### config.mk
export PLATFORM = asap7
export DESIGN_NAME = ha_array_reduce_pipe
export DESIGN_NICKNAME = d
export VERILOG_FILES = /design/src/rtl/ha_array_reduce_pipe.sv
export SDC_FILE = /design/constraint.sdc
export NUM_CORES = 1
export LEC_CHECK = 0
export BUFFER_PORTS_ARGS = -buffer_cell BUFx2_ASAP7_75t_R
export CAP_MARGIN = 40
export CORE_MARGIN = 2
export CORE_UTILIZATION = 48
export CORNER = BC
export DETAILED_ROUTE_END_ITERATION = 16
export GPL_ROUTABILITY_DRIVEN = 0
export HOLD_SLACK_MARGIN = 5.0
export PLACE_DENSITY = 0.71
export REMOVE_ABC_BUFFERS = 1
export SYNTH_ARGS = -nofsm -noshare
export SYNTH_HDL_FRONTEND = slang
export SYNTH_SLANG_ARGS = --single-unit
### constraint.sdc
# times in ps, capacitances in fF
create_clock -name clk -period 945 [get_ports clk]
set_input_delay 283.5 -clock clk [delete_from_list [all_inputs] [get_ports clk]]
set_output_delay 283.5 -clock clk [all_outputs]
set_load 3 [all_outputs]
### src/rtl/ha_array_reduce_pipe.sv
// Two-stage valid/ready reduction of the approximate multiplier's half-adder rows into a 16-bit product.
// Optional macro HA_REDUCE_TXN_CNT_EN adds the txn_cnt/sat_cnt handshake counters.
`timescale 1ns/1ps
module ha_array_reduce_pipe #(
  parameter int OUT_W          = 16,
  parameter bit SAT_EN_DEFAULT = 1'b1
) (
  input  logic             clk,
  input  logic             rst,
  input  logic             in_valid,
  output logic             in_ready,
  input  logic [6:0]       ha_array_0_b,
  input  logic [8:0]       ha_array_0_t,
  input  logic [6:0]       ha_array_1_b,
  input  logic [8:0]       ha_array_1_t,
  input  logic [6:0]       ha_array_2_b,
  input  logic [8:0]       ha_array_2_t,
  input  logic [6:0]       ha_array_3_b,
  input  logic [8:0]       ha_array_3_t,
  input  logic             sat_en,
  output logic             out_valid,
  input  logic             out_ready,
  output logic [OUT_W-1:0] product,
  output logic             sat
`ifdef HA_REDUCE_TXN_CNT_EN
  ,
  output logic [15:0]      txn_cnt,
  output logic [7:0]       sat_cnt
`endif
);

  localparam int SUM_W = OUT_W + 1;

  // Row k value before its 2k shift: sums at weight 2^i, carries at weight 2^(j+2).
  function automatic logic [SUM_W-1:0] row_value(input logic [8:0] t, input logic [6:0] b);
    return SUM_W'(t) + SUM_W'({b, 2'b00});
  endfunction

  logic [SUM_W-1:0] r0, r1, r2, r3;
  logic [SUM_W-1:0] sum17;
  logic [12:0]      s1_lo;
  logic [SUM_W-1:0] s1_hi;
  logic             s1_sat_en;
  logic             s1_valid;
  logic             s2_ready;
  logic             s1_advance;
  logic             accept;

  assign r0 = row_value(ha_array_0_t, ha_array_0_b);
  assign r1 = row_value(ha_array_1_t, ha_array_1_b) << 2;
  assign r2 = row_value(ha_array_2_t, ha_array_2_b) << 4;
  assign r3 = row_value(ha_array_3_t, ha_array_3_b) << 6;

  assign s2_ready   = !out_valid || out_ready;
  assign in_ready   = !s1_valid || s2_ready;
  assign accept     = in_valid && in_ready;
  assign s1_advance = s1_valid && s2_ready;
  assign sum17      = SUM_W'(s1_lo) + s1_hi;

  always_ff @(posedge clk or posedge rst) begin
    if (rst) begin
      s1_valid  <= 1'b0;
      s1_lo     <= '0;
      s1_hi     <= '0;
      s1_sat_en <= SAT_EN_DEFAULT;
    end else begin
      if (accept) begin
        s1_valid  <= 1'b1;
        s1_lo     <= 13'(r0 + r1);
        s1_hi     <= r2 + r3;
        s1_sat_en <= sat_en;
      end else if (s1_advance) begin
        s1_valid <= 1'b0;
      end
    end
  end

  // Output register only reloads on an advance, so a stalled product stays stable.
  always_ff @(posedge clk or posedge rst) begin
    if (rst) begin
      out_valid <= 1'b0;
      product   <= '0;
      sat       <= 1'b0;
    end else begin
      if (s1_advance) begin
        out_valid <= 1'b1;
        sat       <= sum17[SUM_W-1];
        if (sum17[SUM_W-1] && s1_sat_en)
          product <= '1;
        else
          product <= sum17[OUT_W-1:0];
      end else if (out_ready) begin
        out_valid <= 1'b0;
      end
    end
  end

`ifdef HA_REDUCE_TXN_CNT_EN
  always_ff @(posedge clk or posedge rst) begin
    if (rst) begin
      txn_cnt <= '0;
      sat_cnt <= '0;
    end else if (out_valid && out_ready) begin
      txn_cnt <= txn_cnt + 16'd1;
      if (sat && sat_cnt != 8'hFF)
        sat_cnt <= sat_cnt + 8'd1;
    end
  end
`endif

endmodule

==> run summary, run 1 <==
#FFs+latches synth: 46
Clk buf depth: 2
Layout cell share with drive strength beyond 1: 47.8%
CTS H-Tree Depth: 2
Port Buf Inserts: 87
Initial Util: 49.9%
Max Cap Viol: 0
Crit share post-route: 68.6%
HP Start: product[4]
Worst R2R Start: s1_hi[5]
Die ar.: 238 um^2
Final Critical Period: 648 ps
Final #Nets: 654
Worst Hold Path Cells: 1
CP Launch Type: primary input
Grt ovf: 0
Reg-to-reg endpoint: product[12]
Core Region: 126 um^2
Final hold violations: 0
Fmax: 1540 MHz
Clock slew at reported path FFs: 18 ps
Wire length on M3: 493 um
DP HPWL: 950 um
DRC violations left: 0
Final Slew Violations: 0
Critical path class: in -> out
LEAKAGE: 42.6 nW
Die W: 15.4 um
Wire per inst: 1.71 um
First-pass GRT wire length: 1820 um
Worst Max-Slew Pin Slew: 109 ps
Mapped cell area: 62.7 um^2
Avg Cell Area, Syn: 0.142 um^2
DRT antenna net count: 0
WHS Endpoint: product[4]
Inserted Diodes: 0
Vias in the first global route: 3,900
CTS tree: built
Initial DRC Count: 126
Largest net degree at the start of global routing: 47
Critical Path End Type: output port
FP Rows: 41
Filler Cells Inserted: 655
DR pass1 iterations: 4
R2R Setup Slk: 655 ps
Wl on M2: 448 um
Routed wire length: 1110 um
CP arrival: 365 ps
Worst-path maximum fanout: 9
Sequential fraction of the synthesis area: 27.8%
Post-CTS setup buffers: 0
Hold Slack: 38.8 ps
Clock Skews: 3.40 ps
Worst Reg-to-Reg Cells: 12
Worst vdd ir: 1.59 mV
Hold Path Class: reg -> reg
Worst-skew pair later-pin latency: 43 ps
Io pins: 88
Status: finished clean
Setup violators final: 0
DR WL M4: 112 um
Synthesis-to-layout area growth: 17.1%
Synth Instances: 442
Vias per cell: 6.38
Yosys cell types: 40
CTS root buffer: BUFx4
Max_slew headroom: 65.9%
Yosys warning total: 1
Vias: 4,143
Resized Gates After CTS: 0
Total GRT Usage: 5.59%
TritonCTS buffer count: 5
Die Y-Extent: 15.4 um
Setup Total Neg Slack: 0 ps
RSZ-0062 raised after global routing: false
PwrDens: 6710 nW/um^2
Clock Sinks: 46
Post-CTS Hold Fix Bufs: 0
CP required: 662 ps
-- through the flow --
| stage | instances | utilization [%] | setup WS (ps) | cell area, um^2 | total power [mW] |
|---|---|---|---|---|---|
| 4_1_cts | 649 | 58.5 | 296 | 73.4 | 0.495 |
| 5_1_grt | 649 | 58.5 | 294 | 73.4 | 0.511 |
| 3_3_place_gp | 640 | 57.5 | 297 | 72.1 | 0.444 |
| 6_report | 649 | 58.5 | 297 | 73.4 | 0.493 |
| 2_1_floorplan | 470 | - | 337 | 63.3 | 0.402 |
| 3_5_place_dp | 641 | 57.7 | 296 | 72.4 | 0.447 |
-- registers in the layout, indices dropped and copies added, names as in the netlist --
signal,cells
s1_lo,13
product,16
s1_sat_en,1
out_valid,1
s1_hi,13
s1_valid,1
sat,1
-- per-layer routing --
metal,vias up,share of wire [%],track usage (%)
M5,0,5.0,1.71
M1,1653,-,-
M2,2258,40,12.6
M4,44,10,2.93
M6,0,0,0
M7,-,0,0
M3,188,44,10.2
-- worst max path at each step --
stage	startpoint	to	cells after the start
2_1_floorplan	out_ready	in_ready	1
3_3_place_gp	out_ready	in_ready	3
3_5_place_dp	out_ready	in_ready	3
4_1_cts	out_ready	in_ready	3
5_1_grt	out_ready	in_ready	3
6_report	out_ready	in_ready	3
-- synthesized netlist by cell type, drive strengths merged --
| cell | count | area share [%] |
|---|---|---|
| AND2 | 34 | 4.7 |
| AND3 | 8 | 1.1 |
| AND4 | 3 | 0.49 |
| AO21 | 28 | 3.9 |
| AO211 | 2 | 0.74 |
| AO22 | 4 | 0.84 |
| AO221 | 12 | 2.8 |
| AO222 | 2 | 0.56 |
| AO31 | 8 | 3.0 |
| AO32 | 1 | 0.19 |
| AOI21 | 10 | 1.9 |
| AOI211 | 1 | 0.28 |
| AOI22 | 3 | 0.70 |
| AOI221 | 3 | 0.98 |
| BUF | 17 | 2.1 |
| DFFASRHQN | 46 | 28 |
| FA | 19 | 6.2 |
| INV | 51 | 3.6 |
| MAJ | 22 | 4.6 |
| NAND2 | 30 | 4.2 |
| NAND3 | 1 | 0.26 |
| NOR2 | 15 | 2.1 |
| NOR3 | 3 | 0.77 |
| OA21 | 23 | 3.7 |
| OA211 | 4 | 0.74 |
| OA221 | 2 | 0.74 |
| OA222 | 1 | 0.28 |
| OA31 | 2 | 0.70 |
| OAI21 | 4 | 0.74 |
| OAI22 | 3 | 0.70 |
| OR2 | 11 | 1.5 |
| OR3 | 3 | 0.42 |
| OR4 | 2 | 0.33 |
| TIEHI | 1 | 0.070 |
| XNOR2 | 45 | 12 |
| XOR2 | 18 | 4.7 |
-- logic make-up after synthesis --
| kind of cell | Yosys count | synth area share [%] |
|---|---|---|
| other | 1 | 0.0698 |
| adder cells (fa/ha/maj) | 41 | 10.8 |
| AO/OA/AOI/OAI | 113 | 23.5 |
| AND/OR/NAND/NOR | 110 | 15.9 |
| buffers and inverters | 68 | 5.68 |
| flip-flops | 46 | 27.8 |
| XOR/XNOR | 63 | 16.2 |
-- cell usage in the layout, fill, tap and decap left out, types with 5 or more instances in the layout --
cell / n
BUFx2: 88
INVx1: 51
DFFASRHQNx1: 46
TIEHIx1: 46
XNOR2x2: 45
AND2x2: 34
NAND2x1: 30
AO21x1: 28
OA21x2: 23
MAJx2: 22
FAx1: 19
XOR2x2: 16
NOR2x1: 15
OR2x2: 11
AO221x1: 10
AOI21x1: 10
AO31x2: 8
AND3x1: 8
BUFx4: 5
-- worst max-delay path, stage by stage --
cell and delay, ps:
BUFx2 14, OR3x1 39, BUFx2 27
-- cell type report --
class / count / area [um^2] / area share (%)
clock buffer: 8 / 0.991 / 1.35
inverter: 51 / 2.23 / 3.04
multi-input combinational: 327 / 41.6 / 56.7
sequential: 46 / 17.4 / 23.8
tap: 82 / 2.39 / 3.26
tie: 46 / 2.01 / 2.74
timing repair buffer: 89 / 6.69 / 9.12
-- power breakdown --
part | switching [mW] | internal, mW
Combinational | 0.128 | 0.175
Sequential | 0.0318 | 0.109
Clock | 0.0229 | 0.0259
Total | 0.182 | 0.310
(Power assumes the default switching activity.)
==> inputs of run 2 (changes only) <==
--- a/config.mk
+++ b/config.mk
@@ -5,6 +5,7 @@
 export SDC_FILE = /design/constraint.sdc
 export NUM_CORES = 1
 export LEC_CHECK = 0
+export ABC_AREA = 1
 export BUFFER_PORTS_ARGS = -buffer_cell BUFx2_ASAP7_75t_R
 export CAP_MARGIN = 40
 export CORE_MARGIN = 2
@@ -13,7 +14,7 @@
 export DETAILED_ROUTE_END_ITERATION = 16
 export GPL_ROUTABILITY_DRIVEN = 0
 export HOLD_SLACK_MARGIN = 5.0
-export PLACE_DENSITY = 0.71
+export PLACE_DENSITY = 0.74
 export REMOVE_ABC_BUFFERS = 1
 export SYNTH_ARGS = -nofsm -noshare
 export SYNTH_HDL_FRONTEND = slang
==> constraint.sdc (replaced) <==
# times in ps, capacitances in fF
create_clock -name clk -period 547 [get_ports clk]
set_input_delay 164.1 -clock clk [delete_from_list [all_inputs] [get_ports clk]]
set_output_delay 164.1 -clock clk [all_outputs]
set_load 3 [all_outputs]
==> run 2 against run 1 <==
Sequential cell count did not move. Largest cell class unchanged. Critical path depth grew 11. Global-route usage increased by 0.092 points. Clock skew shrank 0.67 ps. Design area grew 7.7%. First-iteration DRC count shrank 16%.
==> run summary, run 2 <==
Post-synth ARST share: 100%
Largest cells by area after synthesis: DFFASRHQNx1 (26%), NOR2x1 (10%), AOI21x1 (8.6%)
Yosys cell types: 31
CTS tree: built
Slowest stage delay, CP: 64 ps
Grt ovf: 0
Wire per inst: 1.49 um
Setup Total Neg Slack: 0 ps
FP Rows: 43
Initial Util: 49.4%
Worst-skew pair later-pin latency: 43 ps
Initial DRC Count: 106
Filler Cells Inserted: 721
Final #Nets: 767
Post-CTS setup buffers: 0
DRT antenna net count: 0
Vias per cell: 5.94
CP arrival: 459 ps
Setup violators final: 0
Max reg flops: 16
Port Buf Inserts: 87
Highest routed metal layer: M5
CP required: 577 ps
Max_slew headroom: 59.9%
Crit share post-route: 78.4%
DR WL M4: 94 um
Die Y-Extent: 15.9 um
Synthesis-to-layout area growth: 17.0%
Status: finished clean
Layout cell share with drive strength beyond 1: 30.0%
Clock slew at reported path FFs: 20 ps
Final Slew Violations: 0
LEAKAGE: 43.3 nW
Fin cells: 766
Avg Cell Area, Syn: 0.124 um^2
Die W: 15.9 um
Crit path cell chain: BUFx2, NAND2x1, INVx1, FAx1, INVx1, FAx1, AOI22x1, AO21x1, FAx1, INVx1, AND3x1, AOI211x1, XNOR2x2, OA21x2
Routed wire length: 1140 um
Mapped cell area: 67.5 um^2
Critical Path End Type: flop
CP Launch Type: primary input
TritonCTS buffer count: 5
Final hold violations: 0
Top flop regs: product: 16 flops, s1_hi: 13 flops, s1_lo: 13 flops
DR pass1 iterations: 4
Post-synth top cells: INVx1 (90), NOR2x1 (77), NAND2x1 (51)
Commonest non-fill, non-tap cell in the layout: INVx1
Count leader, synth: INVx1
Clock Skews: 2.73 ps
PwrDens: 10,200 nW/um^2
Total GRT Usage: 5.68%
Wire length on M3: 529 um
DP HPWL: 1020 um
Synth Instances: 545
Worst Max-Slew Pin Slew: 128 ps
Vias: 4,553
Clock Sinks: 46
Area of the multi-input gates: 45.0 um^2
Die ar.: 252 um^2
Vias in the first global route: 4,429
CP max stage cell: FAx1
#FFs+latches synth: 46
Largest family of logic cells by synthesized area: compound AO/OA/AOI/OAI gates
Final Critical Period: 429 ps
Critical path class: in -> reg
Largest net degree at the start of global routing: 32
Hold Path Class: reg -> reg
CTS H-Tree Depth: 2
Worst-path maximum fanout: 3
Core Region: 137 um^2
Max Cap Viol: 0
XOR/XNOR Fraction of Synth Area: 11.4%
Prevailing post-synth register cell: DFFASRHQNx1
Final Core Density: 57.8%
Clk buf depth: 2
Worst vdd ir: 3.41 mV
RSZ-0062 raised after global routing: false
Fmax: 2330 MHz
Top reg by flops: product
Post-CTS Hold Fix Bufs: 0
Wl on M2: 420 um
Inserted Diodes: 0
Adder-cell share of the synthesized area: 6.71%
Post-synth top area share: 25.8%
DRC violations left: 0
CTS root buffer: BUFx4
Compound-Gate Fraction of Synth Area: 24.5%
Hold Slack: 38.7 ps
Io pins: 88
Simple-gate share of the synthesized area: 24.1%
Commonest cells after routing, fill and taps aside: INVx1 (90), BUFx2 (87), NOR2x1 (77)
Synth area leader: DFFASRHQNx1
Sequential fraction of the synthesis area: 25.8%
First-pass GRT wire length: 1940 um
Reg area: 17.4 um^2
Resized Gates After CTS: 0
Total placed cells including tap cells: 758
Yosys warning total: 1
==> run 2: area by class of cell <==
type	count	share of cell area [%]
clock buffer	6	0.941
clock inverter	2	0.240
inverter	93	5.24
multi-input combinational	395	57.0
sequential	46	22.1
tap	86	3.17
tie	46	2.55
timing repair buffer	92	8.80
==> run 2: kinds of logic (layout without fill, tap and decap cells) <==
| logic type | count (synthesis) | count (layout) |
|---|---|---|
| XOR/XNOR | 48 | 48 |
| AO/OA/AOI/OAI | 147 | 147 |
| adder cells (fa/ha/maj) | 24 | 24 |
| flip-flops | 46 | 46 |
| other | 1 | 46 |
| AND/OR/NAND/NOR | 176 | 176 |
| buffers and inverters | 103 | 193 |
==> run 2: layer usage <==
metal / vias up / global-route usage [%]
M3: 167 / 11.1
M4: 58 / 1.87
M6: 0 / 0
M7: - / 0
M1: 1895 / -
M2: 2433 / 12.1
M5: 0 / 2.82
==> run 2: path summary, 6_finish.rpt <==
check	from	slack (ps)	cells past startpoint	end
setup / recovery	ha_array_1_b[0]	118	14	s1_lo[9]
hold reg to reg	s1_lo[3]	39	1	s1_lo[3]
max in group asynchronous	rst	335	4	product[9]
min in group asynchronous	rst	132	2	s1_lo[4]
setup reg to reg	s1_lo[10]	261	10	product[3]
hold / removal	s1_lo[3]	39	1	s1_lo[3]
==> run 2: worst max-delay path, delay by kind of cell <==
kind	cells	cell delay, ps
buffers and inverters	4	51
xor gates and xnor gates	1	23
AOI/OAI and AO/OA	4	68
and+or+nand+nor	2	31
adders and majority gates	3	119
==> run 2: per-stage QoR <==
| stage | instance area (um^2) | worst slack (ps) | total power [mW] |
|---|---|---|---|
| after global placement | 77.8 | 80.6 | 0.724 |
| final | 79.0 | 118 | 0.804 |
| after detailed placement | 78.1 | 73.8 | 0.731 |
| after CTS | 79.0 | 119 | 0.810 |
| after global routing | 79.0 | 107 | 0.839 |
| after floorplan | 68.6 | 106 | 0.659 |
==> run 2: report_power, final <==
part	internal, mW	total (mW)	leakage (nW)	switching, mW
clock	0.0370	0.0809	0.756	0.0439
combinational	0.235	0.506	37.0	0.271
sequential	0.181	0.217	5.48	0.0362
total	0.452	0.804	43.3	0.351
==> inputs of run 3 (changes only) <==
--- a/config.mk
+++ b/config.mk
@@ -5,7 +5,7 @@
 export SDC_FILE = /design/constraint.sdc
 export NUM_CORES = 1
 export LEC_CHECK = 0
-export ABC_AREA = 1
+export ABC_AREA = 0
 export BUFFER_PORTS_ARGS = -buffer_cell BUFx2_ASAP7_75t_R
 export CAP_MARGIN = 40
 export CORE_MARGIN = 2
==> constraint.sdc (replaced) <==
# times in ps, capacitances in fF
create_clock -name clk -period 347 [get_ports clk]
set_input_delay 104.1 -clock clk [delete_from_list [all_inputs] [get_ports clk]]
set_output_delay 104.1 -clock clk [all_outputs]
set_load 3 [all_outputs]
==> run 3 against run 2 <==
Via count fell by 3.4%. Critical path depth decreased by 1. Design area fell by 2.1%. Total power grew 73%. Final cell count decreased by 9.5%. Global-route usage up 0.27 points. Sequential power up 78%. Combinational power grew 72%. First-iteration DRC count rose by 8.5%. Sequential cell count did not move. Utilization grew 3.8 points. Die area decreased by 5.4%. Highest routed layer unchanged.
==> run summary, run 3 (same netlist as run 1, synthesis figures left out) <==
Highest routed metal layer: M5
CP arrival: 373 ps
Die Y-Extent: 15.4 um
Hold Path Class: reg -> reg
LEAKAGE: 45.6 nW
DP HPWL: 1010 um
CP max stage cell: FAx1
Wire per inst: 1.69 um
RSZ-0062 raised after global routing: true
Placement Setup Slack: -61.8 ps
Wl on M2: 436 um
Die ar.: 238 um^2
Post-CTS Hold Fix Bufs: 0
DRC violations left: 0
Status: finished clean
CTS tree: built
Worst-path maximum fanout: 3
Total GRT Usage: 5.95%
Setup violators final: 0
Io pins: 88
FP Rows: 41
Routed wire length: 1170 um
Int Pwr: 0.880 mW
Worst Reg-to-Reg Cells: 12
Critical path class: in -> reg
Commonest cells after routing, fill and taps aside: BUFx2 (85), INVx1 (51), DFFASRHQNx1 (46), TIEHIx1 (46), BUFx3 (46)
Clock slew at reported path FFs: 20 ps
Clock Skews: 3.36 ps
Net Sw Frac: 36.6%
Clk pwr share: 9.7%
Layout cell share with drive strength beyond 1: 51.6%
Total placed cells including tap cells: 680
TritonCTS buffer count: 5
Top flop regs: product: 16 flops, s1_hi: 13 flops, s1_lo: 13 flops
Final worst slack: 4.41 ps
Commonest non-fill, non-tap cell in the layout: BUFx2
Register share of total power: 27.8%
CP required: 378 ps
Clk buf depth: 2
Critical Path End Type: flop
Max reg flops: 16
Worst Max-Slew Pin Slew: 122 ps
Core Region: 126 um^2
Final hold violations: 0
Largest net degree at the start of global routing: 29
DR pass1 iterations: 4
Combinational fraction of design power: 62.6%
Die W: 15.4 um
Worst Hold Path Cells: 1
Final #Nets: 698
Max_slew headroom: 61.8%
Fmax: 2920 MHz
Worst-skew pair later-pin latency: 44 ps
Grt ovf: 0
Top reg by flops: product
Vias in the first global route: 4,211
Initial DRC Count: 115
Worst vdd ir: 4.91 mV
Clock Sinks: 46
CP Launch Type: primary input
Vias per cell: 6.35
PwrDens: 17,900 nW/um^2
Initial Util: 49.9%
Port Buf Inserts: 87
Vias: 4,398
Inserted Diodes: 0
DR WL M4: 130 um
First-pass GRT wire length: 1950 um
Crit share post-route: 98.7%
Fin cells: 693
Filler Cells Inserted: 683
Final Slew Violations: 0
CTS root buffer: BUFx4
Net Sw Power: 0.509 mW
Hold Slack: 38.6 ps
Synthesis-to-layout area growth: 23.5%
DRT antenna net count: 0
Final Core Density: 61.6%
CTS H-Tree Depth: 2
Final Critical Period: 343 ps
Slowest stage delay, CP: 44 ps
Crit path cell chain: BUFx6f, BUFx3, XOR2x2, FAx1, OA31x2, OAI22x1, AND2x2, FAx1, MAJx2, MAJx2, XNOR2x2, XNOR2x2, AO21x1
Wire length on M3: 557 um
Max Cap Viol: 0
==> run 3: cell count changes in the layout (fill, tap and decap cells not counted), sizes merged, moves of 12 or more <==
| cell | before | now |
|---|---|---|
| XNOR2 | 13 | 45 |
| OAI21 | 43 | 4 |
| NAND2 | 53 | 30 |
| AO221 | 0 | 12 |
| INV | 95 | 52 |
| AOI21 | 50 | 10 |
| NOR2 | 78 | 15 |
| XOR2 | 35 | 18 |
| BUF | 98 | 140 |
| MAJ | 5 | 22 |
==> run 3: final cells by class <==
type	count	area (um^2)	area share, %
Timing Repair Buffer	133	10.6	13.7
Inverter	51	2.23	2.88
Tap cell	82	2.39	3.09
Tie cell	46	2.01	2.60
Multi-Input combinational cell	327	41.7	53.9
Clock inverter	1	0.0875	0.113
Clock buffer	7	0.919	1.19
Sequential cell	46	17.4	22.5
==> run 3: critical path, delay by kind of cell <==
family / cells / cell delay [ps]
buffers and inverters: 2 / 22
xor gates and xnor gates: 3 / 70
adders and majority gates: 4 / 107
AOI/OAI and AO/OA: 3 / 49
and+or+nand+nor: 1 / 20
==> run 3: power groups by stage <==
| stage | sequential [mW] | combinational [mW] | clock, mW |
|---|---|---|---|
| floorplan | 0.382 | 0.713 | 0 |
| global placement | 0.390 | 0.853 | 0 |
| detailed placement | 0.392 | 0.863 | 0 |
| CTS | 0.386 | 0.870 | 0.135 |
| global route | 0.392 | 0.906 | 0.141 |
| finish | 0.386 | 0.869 | 0.134 |
==> run 3: metal layers <==
layer,vias up,GRT usage [%]
M7,-,0
M6,0,0
M5,0,1.70
M4,40,3.12
M3,207,11.7
M2,2414,12.6
M1,1737,-
==> run 3: path summary, 6_finish.rpt <==
check,startpoint,endpoint,slack [ps]
min in group asynchronous,rst,out_valid,88
max in group asynchronous,rst,s1_hi[7],181
max,ha_array_1_b[0],s1_lo[9],4
min,product[4],product[4],39
max reg2reg,s1_hi[5],product[12],54
min reg2reg,product[4],product[4],39
==> run 3: what timing repair did <==
item | in CTS | in global routing
gates resized for setup | 1 | 7
pin swaps | 9 | 11
setup buffers | 4 | 2
hold endpoints to repair | 0 | 0
endpoints found under the setup margin | 2 | 3
==> run 3: per-stage QoR <==
| stage | area (um^2) | TNS (ps) | power, mW |
|---|---|---|---|
| 2_1_floorplan | 63.3 | -208 | 1.10 |
| 3_3_place_gp | 75.6 | -392 | 1.24 |
| 3_5_place_dp | 75.6 | -437 | 1.25 |
| 4_1_cts | 77.0 | 0 | 1.39 |
| 5_1_grt | 77.4 | -3.24 | 1.44 |
| 6_report | 77.4 | 0 | 1.39 |
